--- config.mk ---
export PLATFORM = asap7
export DESIGN_NAME = fft_output_serializer
export DESIGN_NICKNAME = d
export VERILOG_FILES = /design/src/rtl/fft_output_serializer.sv
export SDC_FILE = /design/constraint.sdc
export NUM_CORES = 1
export LEC_CHECK = 0
export ABC_CLOCK_PERIOD_IN_PS = 340
export BUFFER_PORTS_ARGS = -buffer_cell BUFx2_ASAP7_75t_R
export CORE_MARGIN = 1
export CORE_UTILIZATION = 53
export CORNER = TC
export CTS_BUF_LIST = BUFx8_ASAP7_75t_R
export CTS_CLUSTER_DIAMETER = 25
export CTS_CLUSTER_SIZE = 10
export DETAILED_ROUTE_END_ITERATION = 8
export PLACE_DENSITY = 0.88
export SLEW_MARGIN = 10
export SYNTH_ARGS = -nofsm -noshare
export SYNTH_HDL_FRONTEND = slang
export SYNTH_SLANG_ARGS = --single-unit
--- constraint.sdc ---
# times in ps, capacitances in fF
create_clock -name clk -period 340 [get_ports clk]
set_input_delay 34 -clock clk [delete_from_list [all_inputs] [get_ports clk]]
set_output_delay 34 -clock clk [all_outputs]
set_load 1 [all_outputs]
--- src/rtl/fft_output_serializer.sv ---
`timescale 1ns/1ps
// Captures a 16-point complex FFT frame in one cycle and streams it out one
// sample per valid/ready transfer, in natural or bit-reversed order.
module fft_output_serializer #(
  parameter int WIDTH  = 16,
  parameter int NPOINT = 16,
  parameter bit BITREV = 1'b0
) (
  input  logic             clk,
  input  logic             reset,
  input  logic             load,
  output logic             load_ready,
  input  logic [WIDTH-1:0] datain0,  datain1,  datain2,  datain3,
  input  logic [WIDTH-1:0] datain4,  datain5,  datain6,  datain7,
  input  logic [WIDTH-1:0] datain8,  datain9,  datain10, datain11,
  input  logic [WIDTH-1:0] datain12, datain13, datain14, datain15,
  input  logic [WIDTH-1:0] datain16, datain17, datain18, datain19,
  input  logic [WIDTH-1:0] datain20, datain21, datain22, datain23,
  input  logic [WIDTH-1:0] datain24, datain25, datain26, datain27,
  input  logic [WIDTH-1:0] datain28, datain29, datain30, datain31,
  output logic [WIDTH-1:0] dout_re,
  output logic [WIDTH-1:0] dout_im,
  output logic [3:0]       dout_idx,
  output logic             dout_valid,
  input  logic             dout_ready,
  output logic             busy,
  output logic             done
);

  typedef enum logic {IDLE, STREAM} state_t;

  state_t           state, state_nxt;
  logic [3:0]       k, k_nxt, p_nxt;
  logic             capture, xfer, last;
  logic [WIDTH-1:0] din_re [NPOINT];
  logic [WIDTH-1:0] din_im [NPOINT];
  logic [WIDTH-1:0] buf_re [NPOINT];
  logic [WIDTH-1:0] buf_im [NPOINT];

  assign din_re[0]  = datain0;   assign din_re[1]  = datain1;
  assign din_re[2]  = datain2;   assign din_re[3]  = datain3;
  assign din_re[4]  = datain4;   assign din_re[5]  = datain5;
  assign din_re[6]  = datain6;   assign din_re[7]  = datain7;
  assign din_re[8]  = datain8;   assign din_re[9]  = datain9;
  assign din_re[10] = datain10;  assign din_re[11] = datain11;
  assign din_re[12] = datain12;  assign din_re[13] = datain13;
  assign din_re[14] = datain14;  assign din_re[15] = datain15;
  assign din_im[0]  = datain16;  assign din_im[1]  = datain17;
  assign din_im[2]  = datain18;  assign din_im[3]  = datain19;
  assign din_im[4]  = datain20;  assign din_im[5]  = datain21;
  assign din_im[6]  = datain22;  assign din_im[7]  = datain23;
  assign din_im[8]  = datain24;  assign din_im[9]  = datain25;
  assign din_im[10] = datain26;  assign din_im[11] = datain27;
  assign din_im[12] = datain28;  assign din_im[13] = datain29;
  assign din_im[14] = datain30;  assign din_im[15] = datain31;

  function automatic logic [3:0] bitrev4(input logic [3:0] v);
    return {v[0], v[1], v[2], v[3]};
  endfunction

  // Position of the sample presented after the next transfer
  assign k_nxt = k + 4'd1;
  assign p_nxt = BITREV ? bitrev4(k_nxt) : k_nxt;

  always_ff @(posedge clk or negedge reset) begin
    if (!reset) state <= IDLE;
    else        state <= state_nxt;
  end

  always_comb begin
    state_nxt  = state;
    load_ready = 1'b0;
    busy       = 1'b0;
    dout_valid = 1'b0;
    capture    = 1'b0;
    xfer       = 1'b0;
    last       = 1'b0;
    case (state)
      IDLE: begin
        load_ready = 1'b1;
        if (load) begin
          capture   = 1'b1;
          state_nxt = STREAM;
        end
      end
      STREAM: begin
        busy       = 1'b1;
        dout_valid = 1'b1;
        if (dout_ready) begin
          xfer = 1'b1;
          if (k == 4'd15) begin
            last      = 1'b1;
            state_nxt = IDLE;
          end
        end
      end
      default: state_nxt = IDLE;
    endcase
  end

  // Position 0 maps to itself in both orders, so the first sample comes straight from the inputs
  always_ff @(posedge clk or negedge reset) begin
    if (!reset) begin
      k        <= '0;
      dout_re  <= '0;
      dout_im  <= '0;
      dout_idx <= '0;
      done     <= 1'b0;
      for (int i = 0; i < NPOINT; i++) begin
        buf_re[i] <= '0;
        buf_im[i] <= '0;
      end
    end else begin
      done <= last;
      if (capture) begin
        for (int i = 0; i < NPOINT; i++) begin
          buf_re[i] <= din_re[i];
          buf_im[i] <= din_im[i];
        end
        k        <= '0;
        dout_re  <= din_re[0];
        dout_im  <= din_im[0];
        dout_idx <= '0;
      end else if (last) begin
        k        <= '0;
        dout_re  <= '0;
        dout_im  <= '0;
        dout_idx <= '0;
      end else if (xfer) begin
        k        <= k_nxt;
        dout_re  <= buf_re[p_nxt];
        dout_im  <= buf_im[p_nxt];
        dout_idx <= p_nxt;
      end
    end
  end

endmodule

# [Word-level counts from Yosys, hierarchy flattened]
# Cells that the tools add are included.
[op_classes] n_addsub=1 n_lt_le_gt_ge=1 n_eq_ne=1 muxes=27 n_bitwise=2 n_reduce_logical=1
[op_table] op="16-bit 2-to-1 mux" count=10
[op_table] op="16-bit binary-select mux with 4-bit select" count=2
[op_table] op="4-bit 2-to-1 mux" count=3
[op_table] op="1-bit 2-to-1 mux" count=11
[op_table] op="5-bit >= comparator (second input constant)" count=1
[op_table] op="4-bit inverter with 5-bit output" count=1
[op_table] op="4-bit by 1-bit adder with 4-bit output (second input constant)" count=1
[op_table] op="4-bit == test (second input constant)" count=1
[op_table] op="3-bit nonzero test" count=1
[op_table] op="1-bit one-hot mux with 2 select lines" count=1
[op_table] op="1-bit inverter" count=1
[word_totals] reg_bits=550 in_bits=516 output_inout_bits=40 word_cells=70

# [Depth between registers and ports, before layout]
# Gate-level depths: netlist of the first run.
[logic_depth] ltp_word=8 ltp_mapped=10 mapped_depth_nobuf=6

# [Least setup slack after synthesis of the first run]
# OpenSTA, ideal clock, no wires.
[synth_timing] path_kind="register to register" from="reg k[0]" to="reg dout_im[9]" setup_time_ps=27.3 t_arrival_ps=306.9 t_required_ps=312.7 slack_ps=5.8 path_stages_with_launch=9 path_buffers=3 synth_period_minus_slack_ps=334.2 cell_sequence="DFFASRHQNx1 BUFx2 BUFx2 BUFx3 OA21x2 OA211x2 AO21x1 OR3x1 NAND3x1"
[synth_between] elab_chain_len=8 word_cells_on_any_way=13 classes_between="add/sub: 1; eq/ne: 1; mux: 9; bitwise: 1; reduce/logical: 1"
[synth_rtl] element="from (decl)" line_no="33" text="logic [3:0] k, k_nxt, p_nxt;"
[synth_rtl] element="from (signal assigned)" line_no="130" text="k <= k_nxt;"
[synth_rtl] element="4-bit by 1-bit adder with 4-bit output" line_no="62" text="assign k_nxt = k + 4'd1;"
[synth_rtl] element="4-bit inverter with 5-bit output (not written as such)" line_no="132" text="dout_im <= buf_im[p_nxt];"
[synth_rtl] element="16-bit binary-select mux with 4-bit select" line_no="132"
[synth_rtl] element="16-bit 2-to-1 mux (not written as such) (2 in a row)" line_no="132"
[synth_rtl] element="16-bit 2-to-1 mux" line_no="129" text="end else if (xfer) begin"
[synth_rtl] element="16-bit 2-to-1 mux" line_no="124" text="end else if (last) begin"
[synth_rtl] element="16-bit 2-to-1 mux" line_no="115" text="if (capture) begin"
[synth_rtl] element="to (signal assigned)" line_no="122" text="dout_im <= din_im[0];"
[synth_rtl] element="to (signal assigned)" line_no="132"
[synth_rtl] element="to (decl)" line_no="22" text="output logic [WIDTH-1:0] dout_im,"
# Several ways; a longest one is shown, not always the timed one. The select of a mux whose other input is x is not followed.
# A chain may end at the register's enable or synchronous reset.

# [Worst setup path after layout of the first run]
[layout_timing] from="reg k[1]" to="reg dout_im[15]"
# The elaborated chain is that of the path after synthesis.

==> tab_implementation.tex, run 1 <==
\begin{tabular}{lr}
\hline
Metric & Value \\
\hline
\multicolumn{2}{l}{\textbf{Cells and area}} \\
Proportion of layout cells with a drive suffix above 1 & 0.489 \\
Post-route cell area & 588 sq um \\
Total inserted antenna cells & 0 \\
Post-Route Utilization & 0.799 \\
Net count of the finished layout & 5665 \\
Number of fill cells in the layout & 2405 \\
Area growth syn-to-layout & 48.9\% \\
\multicolumn{2}{l}{\textbf{CTS}} \\
TritonCTS clock tree & done \\
Sinks on Clock Net & 550 \\
Number of buffers created by CTS & 60 \\
Clock Tree Root & BUFx8 \\
Level count of the clock H-tree & 2 \\
Clock-pin slew of the registers on the worst-case setup and hold paths & 16 ps \\
Worst-skew pair later-pin latency & 98 ps \\
Maximum clock insertion buffer count & 3 \\
\multicolumn{2}{l}{\textbf{Global routing}} \\
Wire length of the first global-routing pass & 19.4 mm \\
Number of global-route vias before repair & 32700 \\
Aggregate global routing overflow & 0 \\
Combined global-route utilization of all metal layers & 0.182 \\
Pin count of the biggest net entering global routing & 149 \\
\multicolumn{2}{l}{\textbf{Pwr}} \\
Internal Dissipation & 7.14 mW \\
Maximum VDD drop & 10.2 mV \\
Share of power burned in the clock network & 0.115 \\
Net Sw Frac & 0.361 \\
P\_sw & 4.03 mW \\
Combinational group share of total power & 0.507 \\
Leakage power of the design & 416 nW \\
Areal power density over the cells & 19000 mW/mm\^{}2 \\
Sequential share of power & 0.378 \\
\multicolumn{2}{l}{\textbf{Yosys}} \\
Syn Inst Count & 2591 \\
Post-synthesis cell type with the largest combined area & DFFASRHQNx1 \\
Top-area cell type share of the netlist area & 0.528 \\
Post-synth top cells & 623 x AO21x1, 550 x DFFASRHQNx1, 454 x NOR2x1 \\
Area contributors post-synth & DFFASRHQNx1 53\%, AO21x1 14\%, NOR2x1 10\% \\
Unique cell type count in the Yosys netlist & 33 \\
Sequential fraction of the synthesis area & 0.528 \\
Area of the mapped netlist & 395 sq um \\
Prevailing post-synth register cell & DFFASRHQNx1 \\
Most common cell in the synthesized netlist & AO21x1 \\
Proportion of register bits with asynchronous set or reset after synthesis & 1.00 \\
Flip-flop and latch count after synthesis & 550 \\
Synthesis Warnings & 1 \\
Avg Synthesized Cell Area & 0.152 sq um \\
\multicolumn{2}{l}{\textbf{Setup path}} \\
Critical-path maximum fanout & 17 \\
Critical register-to-register path startpoint & k[1]\$\_DFFE\_PN0P\_ \\
Origin of the worst setup path & k[1]\$\_DFFE\_PN0P\_ \\
Required @ worst endpoint & 425 ps \\
Crit path to & dout\_im[15]\$\_DFFE\_PN0P\_ \\
Start-to-end type of the worst setup path & reg2reg \\
Cell count of the worst reg-to-reg path & 8 \\
Element type at the critical path start & flip-flop \\
CP arrival & 443 ps \\
Type of element capturing the critical path & flip-flop \\
Endpoint of the worst register-to-register path & dout\_im[15]\$\_DFFE\_PN0P\_ \\
Slack of the worst reg-to-reg path & -18 ps \\
\multicolumn{2}{l}{\textbf{Job}} \\
\# Max-Cap Violations & 0 \\
\multicolumn{2}{l}{\textbf{Worst hold path}} \\
Class of the tightest hold or removal check & in2async \\
\multicolumn{2}{l}{\textbf{Timing}} \\
Worst Setup Slack, final & -17.9 ps \\
Total Neg Setup Slack & -149 ps \\
Max frequency & 2790 MHz \\
Least-Margin Pin Slew & 283 ps \\
Worst slew margin relative to its limit & 0.115 \\
Final count of negative-setup-slack endpoints & 30 \\
Final number of hold-violating endpoints & 0 \\
Clk\_skew & 10.8 ps \\
Max Transition Viols Final & 0 \\
Post-layout minimum cycle time & 358 ps \\
Final cycle utilization of the critical path & 1.05 \\
Setup repair after global routing missed its margin & true \\
\multicolumn{2}{l}{\textbf{Outcome}} \\
Violations in the final reports & setup timing \\
Run status & finished with violations \\
\multicolumn{2}{l}{\textbf{Drt}} \\
Via count & 42100 \\
Post-route DRC violation count & 0 \\
Detailed-route wire length & 16.4 mm \\
Routed length per instance & 3.03 microns \\
Ratio of routed vias to standard cells & 7.79 \\
Count of TritonRoute iterations in the first routing pass & 5 \\
Antenna Nets Post-Route & 0 \\
Starting DRT DRC Count & 1531 \\
\multicolumn{2}{l}{\textbf{Placement}} \\
Count of port buffers added during placement & 555 \\
Placed wire-length estimate after detailed placement & 8.51 mm \\
Placed inst area & 465 sq um \\
Final estimated routing congestion in global placement & 0.628 \\
Worst setup slack after placement & -11.6 ps \\
\multicolumn{2}{l}{\textbf{Die}} \\
Die outline area & 859 sq um \\
Die extent in x & 29.3 microns \\
Num ports & 556 \\
Core box area & 736 sq um \\
Std-Cell Rows & 100 \\
Initial core utilization & 0.537 \\
Die Height & 29.3 microns \\
\hline
\end{tabular}
## stage by stage
| stage | total power, mW | hold slack [ps] | std cells |
|---|---|---|---|
| global placement | 8.19 | 46.2 | 3837 |
| CTS | 10.1 | -40.9 | 4689 |
| finish | 11.2 | 6.93 | 5400 |
| global route | 11.3 | -0.223 | 5400 |
| detailed placement | 8.25 | 47.0 | 3837 |
| floorplan | 7.36 | 12.8 | 3140 |
## final cells by class
cell class / instances / area, sq um / share of cell area
timing repair buffer: 2167 / 167 / 0.284
inverter: 112 / 5.00 / 0.00850
clock buffer: 60 / 10.5 / 0.0178
multi-input combinational: 1708 / 165 / 0.281
clock inverter: 2 / 0.160 / 0.000273
sequential: 550 / 208 / 0.354
tie: 550 / 24.1 / 0.0409
tap: 251 / 7.32 / 0.0124
## placed cells by master, fill, tap and decap left out, drive strengths merged
cell,Yosys,final
AO32,27,27
OAI21,39,39
NAND2,67,67
AO221,28,28
OA211,61,61
DFFASRHQN,550,550
NAND3,6,6
OR2,19,19
OR3,34,34
OA21,77,77
OA33,4,4
AOI21,15,15
NOR3,1,1
AO21,623,623
OAI22,20,20
AO222,11,11
BUF,220,2227
AND3,88,88
INV,112,114
TIEHI,1,550
AOI211,6,6
NOR2,454,454
AND2,60,60
OA222,41,41
XNOR2,2,2
AOI221,2,2
OA22,5,5
AOI22,8,8
AO22,10,10
## per-layer routing
| layer | global-route usage | vias to the layer above | wire length [microns] |
|---|---|---|---|
| M7 | 0 | - | 21 |
| M6 | 0 | 9 | 6 |
| M5 | 0.0682 | 15 | 1250 |
| M4 | 0.0687 | 1091 | 3170 |
| M3 | 0.365 | 6302 | 8060 |
| M2 | 0.398 | 21100 | 3870 |
| M1 | - | 13500 | - |
## repair_timing
action | CTS | global route
endpoints found under the setup margin | 25 | 72
setup buffers | 6 | 10
resized for setup | 10 | 41
endpoints found under the hold margin | 580 | 287
pin swaps | 1 | 29
hold buffers | 783 | 695
gates cloned | 1 | 6
## cells by family (layout without fill, tap and decap cells)
kind of cell,count (synthesis),count (layout),share of synthesized area
xor gates and xnor gates,2,2,0.000812
AOI/OAI and AO/OA,977,977,0.254
other,1,550,0.000111
buffers and inverters,332,2341,0.0544
and+or+nand+nor,729,729,0.163
DFF,550,550,0.528
## state kept, by name, indices dropped and copies added, names as in the netlist
signal and flops:
buf_im 256, buf_re 256, dout_re 16, dout_im 16, state 1, done 1
k 4
## worst min path at each step
stage                  from                      end  slack (ps)  depth (start not counted)
3_5_place_dp          reset  buf_im[119]$_DFFE_PN0P_          47                          1
4_1_cts         datain10[7]   buf_re[87]$_DFFE_PN0P_         -41                          2
6_report              reset  buf_im[246]$_DFFE_PN0P_           7                          4
3_3_place_gp          reset  buf_im[119]$_DFFE_PN0P_          46                          1
5_1_grt        datain16[14]  buf_im[254]$_DFFE_PN0P_        -0.2                          4
2_1_floorplan         reset    buf_im[0]$_DFFE_PN0P_          13                          0
## power groups by stage
stage	registers (mW)	clock network [mW]	logic [mW]
after global placement	4.14	0	4.05
after global routing	4.23	1.32	5.77
after CTS	4.11	1.22	4.74
final	4.22	1.28	5.66
after detailed placement	4.15	0	4.11
after floorplan	4.01	0	3.36
## critical path, stage by stage, from the launching register on
cell and delay (ps):
DFFASRHQNx1 81, BUFx6f 37, BUFx6f 27, NAND2x1 21, BUFx6f 30, OA222x2 47, AOI211x1 20, AO21x1 29
AO222x2 44
(Power assumes the default switching activity.)
==> run 2: changes to the inputs <==
Settings changed: CELL_PAD_IN_SITES_DETAIL_PLACEMENT from default to 1, CELL_PAD_IN_SITES_GLOBAL_PLACEMENT from default to 1, CORE_UTILIZATION 53 to 42, PLACE_DENSITY 0.88 to 0.87.
==> run 2 against run 1 <==
  * The flow still finishes with violations (setup timing)
  * Global-route usage is 1.2 points lower
  * Via count is 2.0% higher
  * Sequential share of layout area is 0.16 points higher
  * Final area is 0.44% lower
  * Utilization is 17 points lower
  * Non-clock buffer count is 7 lower
  * Worst hold slack worse by 0.66 ps
  * Critical endpoint is now dout_im[1]$_DFFE_PN0P_
==> tab_implementation.tex, run 2 (same netlist as run 1, synthesis figures left out) <==
\begin{tabular}{lr}
\hline
Metric & Value \\
\hline
\multicolumn{2}{l}{\textbf{Global routing}} \\
GR M3 Demand/Resource & 0.361 (-0.00392) \\
M2 demand-to-capacity share in global routing & 0.352 (-0.0454) \\
Layer carrying the most global-route usage & M3 \\
Number of global-route vias before repair & 34000 (+4.1\%) \\
Pin count of the biggest net entering global routing & 100 (-33\%) \\
M4 usage in global routing & 0.0562 (-0.0125) \\
Wire length of the first global-routing pass & 22.1 mm (+14\%) \\
Combined global-route utilization of all metal layers & 0.170 (-0.0118) \\
Aggregate global routing overflow & 0 (unchanged) \\
\multicolumn{2}{l}{\textbf{Worst hold path}} \\
Class of the tightest hold or removal check & in2reg \\
\multicolumn{2}{l}{\textbf{CTS}} \\
Clock-pin slew of the registers on the worst-case setup and hold paths & 18 ps (+3 ps) \\
Clock Tree Root & BUFx8 \\
Sinks on Clock Net & 550 (unchanged) \\
Maximum clock insertion buffer count & 3 (unchanged) \\
Worst-skew pair later-pin latency & 99 ps (+2 ps) \\
TritonCTS clock tree & done \\
Level count of the clock H-tree & 2 (unchanged) \\
Number of buffers created by CTS & 60 (unchanged) \\
\multicolumn{2}{l}{\textbf{Timing}} \\
Worst slew margin relative to its limit & 0.375 (+0.260) \\
Final cycle utilization of the critical path & 1.05 (about the same) \\
Final count of negative-setup-slack endpoints & 27 (-10\%) \\
Worst Setup Slack, final & -17.7 ps (+0.205 ps) \\
Setup repair after global routing missed its margin & true \\
Final number of hold-violating endpoints & 0 (unchanged) \\
Post-layout minimum cycle time & 358 ps (-0.205 ps) \\
Max frequency & 2800 MHz (about the same) \\
Least-Margin Pin Slew & 200 ps (-83.2 ps) \\
Clk\_skew & 9.67 ps (-1.14 ps) \\
Max Transition Viols Final & 0 (unchanged) \\
\multicolumn{2}{l}{\textbf{Die}} \\
Core box area & 934 sq um (+27\%) \\
Initial core utilization & 0.423 (-0.114) \\
Std-Cell Rows & 113 (+13\%) \\
Num ports & 556 (unchanged) \\
Die extent in x & 32.7 microns (+11\%) \\
Die outline area & 0.00107 sq mm (+24\%) \\
Die Height & 32.7 microns (+11\%) \\
\multicolumn{2}{l}{\textbf{Setup path}} \\
Element type at the critical path start & flip-flop \\
Critical-path maximum fanout & 44 (+27) \\
Required @ worst endpoint & 416 ps (-9 ps) \\
Start-to-end type of the worst setup path & reg2reg \\
CP arrival & 433 ps (-9 ps) \\
Type of element capturing the critical path & flip-flop \\
\multicolumn{2}{l}{\textbf{Cells and area}} \\
Storage element area & 208 sq um (unchanged) \\
Total inserted antenna cells & 0 (unchanged) \\
Net count of the finished layout & 5658 (-0.12\%) \\
Commonest non-fill, non-tap cell in the layout & BUFx2 \\
Number of fill cells in the layout & 7222 (+200\%) \\
Largest registers & buf\_im: 256 flops, buf\_re: 256 flops \\
Post-route cell area & 586 sq um (-0.44\%) \\
Area used by multi-input combinational logic & 165 sq um (-0.12\%) \\
Highest-count cells in the layout ignoring fill and taps & 2032 x BUFx2, 623 x AO21x1, 550 x DFFASRHQNx1, 550 x TIEHIx1, 454 x NOR2x1 \\
Proportion of layout cells with a drive suffix above 1 & 0.487 (-0.00128) \\
Area growth syn-to-layout & 48.2\% \\
Post-Route Utilization & 0.627 (-0.172) \\
\multicolumn{2}{l}{\textbf{Pwr}} \\
Leakage power of the design & 407 nW (-2.1\%) \\
Share of power burned in the clock network & 0.117 (+0.002) \\
Sequential share of power & 0.380 (+0.002) \\
Maximum VDD drop & 6.47 mV (-37\%) \\
Net Sw Frac & 0.374 (+0.0126) \\
Areal power density over the cells & 19200 mW/mm\^{}2 (+1.3\%) \\
Combinational group share of total power & 0.503 (-0.004) \\
P\_sw & 4.21 mW (+4.4\%) \\
Internal Dissipation & 7.06 mW (-1.1\%) \\
\multicolumn{2}{l}{\textbf{Drt}} \\
Antenna Nets Post-Route & 0 (unchanged) \\
Post-route DRC violation count & 0 (unchanged) \\
Count of TritonRoute iterations in the first routing pass & 4 (-1) \\
Via count & 42900 (+2.0\%) \\
Routed length per instance & 3.56 microns (+17\%) \\
Ratio of routed vias to standard cells & 7.91 (+1.5\%) \\
Detailed-route wire length & 19.3 mm (+18\%) \\
Starting DRT DRC Count & 1257 (-18\%) \\
\multicolumn{2}{l}{\textbf{Outcome}} \\
Run status & finished with violations \\
Violations in the final reports & setup timing \\
\multicolumn{2}{l}{\textbf{Placement}} \\
Placed wire-length estimate after detailed placement & 9.53 mm (+12\%) \\
Count of port buffers added during placement & 555 (unchanged) \\
Placed inst area & 465 sq um (+0.12\%) \\
Final estimated routing congestion in global placement & 0.619 (-1.6\%) \\
\multicolumn{2}{l}{\textbf{Job}} \\
\# Max-Cap Violations & 0 (unchanged) \\
\hline
\end{tabular}
## run 2: final timing paths
| path | endpoint | from | cells past startpoint | slack [ps] |
|---|---|---|---|---|
| worst min-delay path | buf_im[247]$_DFFE_PN0P_ | datain16[7] | 5 | 6 |
| worst max-delay path | dout_im[1]$_DFFE_PN0P_ | k[1]$_DFFE_PN0P_ | 8 | -18 |
| max in group asynchronous | buf_re[26]$_DFFE_PN0P_ | reset | 4 | 259 |
| min in group asynchronous | buf_im[73]$_DFFE_PN0P_ | reset | 4 | 8 |
| worst max register to register | dout_im[1]$_DFFE_PN0P_ | k[1]$_DFFE_PN0P_ | 8 | -18 |
| worst min register to register | buf_im[249]$_DFFE_PN0P_ | buf_im[249]$_DFFE_PN0P_ | 1 | 60 |
## run 2: area by class of cell
class | count | area share
clock buffer | 60 | 0.0179
clock inverter | 2 | 0.000274
inverter | 112 | 0.00842
multi-input combinational | 1708 | 0.282
sequential | 550 | 0.356
tap | 283 | 0.0141
tie | 550 | 0.0411
timing repair buffer | 2160 | 0.280
## run 2: timing repair
item | 4_1_cts | 5_1_grt
pin swaps | 0 | 4
hold buffers | 789 | 689
endpoints found under the setup margin | 3 | 20
resized for setup | 2 | 9
setup buffers | 2 | 8
hold endpoints to repair | 633 | 359
cloned | 0 | 1
## run 2: power by group through the flow
stage	combinational [mW]	clock (mW)	sequential [mW]
finish	5.67	1.32	4.28
global route	5.77	1.35	4.28
detailed placement	4.13	0	4.17
global placement	4.06	0	4.17
floorplan	3.36	0	4.01
CTS	4.74	1.24	4.14
## run 2: per-stage QoR
stage	power, mW	hold slack (ps)	TNS (ps)	cells	setup slack (ps)
final	11.3	6.27	-184	5425	-17.7
after detailed placement	8.30	58.1	0	3874	0.943
after global placement	8.24	57.5	0	3874	6.46
after floorplan	7.36	12.8	0	3140	5.80
after global routing	11.4	0.497	-274	5425	-14.8
after CTS	10.1	-44.1	0	4727	0.370
## run 2: worst max-delay path, cell delays in order, from the launching register on
cell,delay [ps]
DFFASRHQNx1,76
BUFx6f,36
BUFx10,35
AND2x2,40
AO21x1,24
OA222x2,36
OAI21x1,16
AO21x1,23
AO221x1,27
## run 2: routing by layer
| metal | routed length, microns | up-vias | part of all wire |
|---|---|---|---|
| M7 | 6 | - | 0.00031 |
| M6 | 4 | 2 | 0.00021 |
| M5 | 1390 | 8 | 0.072 |
| M4 | 2860 | 1000 | 0.15 |
| M3 | 10100 | 5417 | 0.52 |
| M2 | 5010 | 23000 | 0.26 |
| M1 | - | 13500 | - |
==> run 3: changes to the inputs <==
Settings changed: ABC_AREA from default to 1, ABC_CLOCK_PERIOD_IN_PS 340 to 380, CORE_UTILIZATION 42 to 47, PLACE_DENSITY 0.87 to 0.92.
Clock period 340 ps to 380 ps, I/O delays scaled along.
==> run 3 against run 2 <==
  * The run now ends clean
  * Clock skew up 1.7 ps
  * Area after synthesis is 6.3% higher
  * Critical path depth fell by 4
  * Worst hold slack worse by 2.6 ps
  * Final cell count increased by 3.3%
  * Synthesized cell count up 11%
  * Non-clock buffer count is 92 lower
  * Setup slack better by 18 ps
  * Critical endpoint is now dout_idx[1]
==> tab_implementation.tex, run 3 <==
\begin{tabular}{lr}
\hline
Metric & Value \\
\hline
\multicolumn{2}{l}{\textbf{Outcome}} \\
Run status & complete, no violations \\
\multicolumn{2}{l}{\textbf{Die}} \\
Num ports & 556 (unchanged) \\
Initial core utilization & 0.474 (+0.0508) \\
Std-Cell Rows & 110 (-2.7\%) \\
Die extent in x & 31.9 microns (-2.4\%) \\
Core box area & 887 sq um (-5.1\%) \\
Die outline area & 0.00102 sq mm (-4.7\%) \\
Die Height & 31.9 microns (-2.4\%) \\
\multicolumn{2}{l}{\textbf{Pwr}} \\
Areal power density over the cells & 17500 mW/mm\^{}2 (-9.1\%) \\
Maximum VDD drop & 7.63 mV (+18\%) \\
Leakage power of the design & 407 nW (about the same) \\
\multicolumn{2}{l}{\textbf{Cells and area}} \\
Proportion of layout cells with a drive suffix above 1 & 0.417 (-0.0708) \\
Highest-count cells in the layout ignoring fill and taps & 1981 x BUFx2, 694 x NOR2x1, 550 x DFFASRHQNx1, 550 x TIEHIx1, 524 x AO21x1 \\
Largest registers & buf\_im: 256 flops, buf\_re: 256 flops \\
Number of standard cells in the layout, taps in and fillers out & 5603 (+3.3\%) \\
Total inserted antenna cells & 0 (unchanged) \\
Commonest non-fill, non-tap cell in the layout & BUFx2 \\
Area growth syn-to-layout & 43.4\% \\
Post-route cell area & 602 sq um (+2.8\%) \\
Number of fill cells in the layout & 7204 (-0.25\%) \\
Net count of the finished layout & 5842 (+3.3\%) \\
Post-Route Utilization & 0.679 (+0.0522) \\
\multicolumn{2}{l}{\textbf{Yosys}} \\
Post-synth top cells & 697 x NOR2x1, 550 x DFFASRHQNx1, 524 x AO21x1 \\
Unique cell type count in the Yosys netlist & 30 (-9.1\%) \\
Top-area cell type share of the netlist area & 0.496 (-0.0315) \\
Most common cell in the synthesized netlist & NOR2x1 \\
Proportion of register bits with asynchronous set or reset after synthesis & 1.00 (unchanged) \\
Prevailing post-synth register cell & DFFASRHQNx1 \\
Sequential fraction of the synthesis area & 0.496 (-0.0315) \\
Syn Inst Count & 2867 (+11\%) \\
Post-synthesis cell type with the largest combined area & DFFASRHQNx1 \\
Avg Synthesized Cell Area & 0.147 sq um (-3.9\%) \\
Area contributors post-synth & DFFASRHQNx1 50\%, NOR2x1 15\%, AO21x1 11\% \\
Synthesis Warnings & 1 (unchanged) \\
Area of the mapped netlist & 420 sq um (+6.3\%) \\
Flip-flop and latch count after synthesis & 550 (unchanged) \\
\multicolumn{2}{l}{\textbf{CTS}} \\
Sinks on Clock Net & 550 (unchanged) \\
Level count of the clock H-tree & 2 (unchanged) \\
TritonCTS clock tree & done \\
Worst-skew pair later-pin latency & 103 ps (+3 ps) \\
Number of buffers created by CTS & 60 (unchanged) \\
Clock-pin slew of the registers on the worst-case setup and hold paths & 17 ps (about the same) \\
Clock Tree Root & BUFx8 \\
Maximum clock insertion buffer count & 3 (unchanged) \\
\multicolumn{2}{l}{\textbf{Drt}} \\
Length of routed wiring on M2 & 5.06 mm (+1.1\%) \\
M3 WL post-DR & 10.6 mm (+5.5\%) \\
Antenna Nets Post-Route & 0 (unchanged) \\
Detailed-route wire length & 20.5 mm (+6.0\%) \\
Post-route DRC violation count & 0 (unchanged) \\
Count of TritonRoute iterations in the first routing pass & 5 (+1) \\
Ratio of routed vias to standard cells & 7.92 (+0.18\%) \\
Starting DRT DRC Count & 1127 (-10\%) \\
Routed length per instance & 3.66 microns (+2.6\%) \\
Routed wl M4 & 3.20 mm (+12\%) \\
Via count & 44400 (+3.5\%) \\
\multicolumn{2}{l}{\textbf{Timing}} \\
Setup repair after global routing missed its margin & true \\
Least-Margin Pin Slew & 305 ps (+105 ps) \\
Clk\_skew & 11.4 ps (+1.70 ps) \\
Max frequency & 2630 MHz \\
Final number of hold-violating endpoints & 0 (unchanged) \\
Worst Setup Slack, final & 0.203 ps (+17.9 ps) \\
Max Transition Viols Final & 0 (unchanged) \\
Final count of negative-setup-slack endpoints & 0 (-100\%) \\
Final cycle utilization of the critical path & 0.999 \\
Worst slew margin relative to its limit & 0.0472 (-0.328) \\
Post-layout minimum cycle time & 380 ps \\
Total Neg Setup Slack & 0 ps (+184 ps) \\
\multicolumn{2}{l}{\textbf{Global routing}} \\
Aggregate global routing overflow & 0 (unchanged) \\
Number of global-route vias before repair & 36200 (+6.3\%) \\
Wire length of the first global-routing pass & 23.8 mm (+7.6\%) \\
Pin count of the biggest net entering global routing & 105 (+5.0\%) \\
Combined global-route utilization of all metal layers & 0.196 (+0.0262) \\
\multicolumn{2}{l}{\textbf{Setup path}} \\
Origin of the worst setup path & k[1]\$\_DFFE\_PN0P\_ \\
Critical-path maximum fanout & 61 (+39\%) \\
Family with the most delay on the worst path & buffers and inverters \\
Critical register-to-register path startpoint & k[0]\$\_DFFE\_PN0P\_ \\
Type of element capturing the critical path & primary output \\
Worst path slowest cell & DFFASRHQNx1 \\
Required @ worst endpoint & 342 ps (-74 ps) \\
Start-to-end type of the worst setup path & reg2out \\
CP arrival & 342 ps (-92 ps) \\
Number of buffer and inverter stages on the critical path & 4 (+2) \\
Largest incremental delay on the critical path & 62 ps (-14 ps) \\
Critical Path, Cell by Cell & BUFx3 > INVx3 > BUFx6f > BUFx2 \\
Element type at the critical path start & flip-flop \\
\multicolumn{2}{l}{\textbf{Placement}} \\
Placed inst area & 486 sq um (+4.5\%) \\
Cell count after placement & 4105 (+6.0\%) \\
Final estimated routing congestion in global placement & 0.595 (-3.8\%) \\
Placed wire-length estimate after detailed placement & 9.20 mm (-3.5\%) \\
Worst setup slack after placement & 42.3 ps (+41.4 ps) \\
Count of port buffers added during placement & 555 (unchanged) \\
\multicolumn{2}{l}{\textbf{Job}} \\
\# Max-Cap Violations & 0 (unchanged) \\
\multicolumn{2}{l}{\textbf{Worst hold path}} \\
Class of the tightest hold or removal check & in2async \\
\hline
\end{tabular}
run 3: cell types whose count changed after synthesis, moves of 36 or more:
cell,change
NOR2x1,+243
AOI21x1,+147
AO21x1,-99
OAI21x1,+78
OA211x2,-61
AND2x2,-58
NAND2x1,+50
OA222x2,-41
OAI22x1,+39
OA21x2,-37
INVx1,+36
run 3: layout make-up:
| cell class | instances | area [sq um] | share of cell area |
|---|---|---|---|
| flip-flops and latches | 550 | 208 | 0.346 |
| multi-input cells | 1946 | 189 | 0.313 |
| repair buffers | 2068 | 155 | 0.258 |
| tie cells | 550 | 24.1 | 0.0399 |
| clock buffers | 60 | 10.5 | 0.0174 |
| well taps | 276 | 8.05 | 0.0134 |
| inverters | 150 | 6.77 | 0.0112 |
| clock inverters | 3 | 0.262 | 0.000436 |
run 3: worst reg2reg max path: stages, from the launching register on:
cell and delay (ps):
DFFASRHQNx1 73, BUFx6f 29, BUFx3 19, BUFx10 28
NOR2x1 88, NOR2x1 33, NAND2x1 23, AOI21x1 16
NOR3x1 16, NOR2x1 15, OAI21x1 14
run 3: logic make-up (layout without fill, tap and decap cells):
group | after synthesis | after routing | share of synthesized area
flops | 550 | 550 | 0.496
xor+xnor | 1 | 1 | 0.000382
other cells | 1 | 550 | 0.000104
compound gates | 932 | 932 | 0.228
simple gates | 1013 | 1013 | 0.221
buf+inv | 370 | 2281 | 0.0551
run 3: power breakdown:
group	leakage, nW	switching [mW]	internal (mW)	total [mW]
Clock	14.6	0.658	0.539	1.20
Sequential	99.4	0.847	2.99	3.83
Combinational	293	2.98	2.52	5.50
Total	407	4.49	6.04	10.5
run 3: metal layers:
metal,up-vias,GRT usage,share of wire
M7,-,0,0.0012
M1,13800,-,-
M3,5784,0.422,0.52
M2,23700,0.395,0.25
M5,14,0.0753,0.077
M6,10,0,0.00044
M4,1105,0.0682,0.16
run 3: stage by stage:
step	hold slack, ps	power (mW)
after CTS	-40.1	9.50
after global placement	60.3	7.75
after detailed placement	60.4	7.84
after global routing	-0.970	10.7
after floorplan	16.8	7.01
final	3.65	10.5
run 3: path summary, 6_finish.rpt:
check / slack [ps] / endpoint / cells after the start
min in group clk: 4 / buf_re[13]$_DFFE_PN0P_ / 4
setup / recovery: 0.2 / dout_idx[1] / 4
hold / removal: 4 / buf_re[106]$_DFFE_PN0P_ / 4
hold reg to reg: 73 / buf_im[202]$_DFFE_PN0P_ / 2
setup reg to reg: 4 / dout_re[14]$_DFFE_PN0P_ / 10
max in group asynchronous: 295 / buf_im[91]$_DFFE_PN0P_ / 4
run 3: what timing repair did:
action / in CTS / in global routing
hold endpoints to repair: 612 / 272
setup buffers: 0 / 5
hold buffers: 834 / 595
endpoints found under the setup margin: 0 / 24
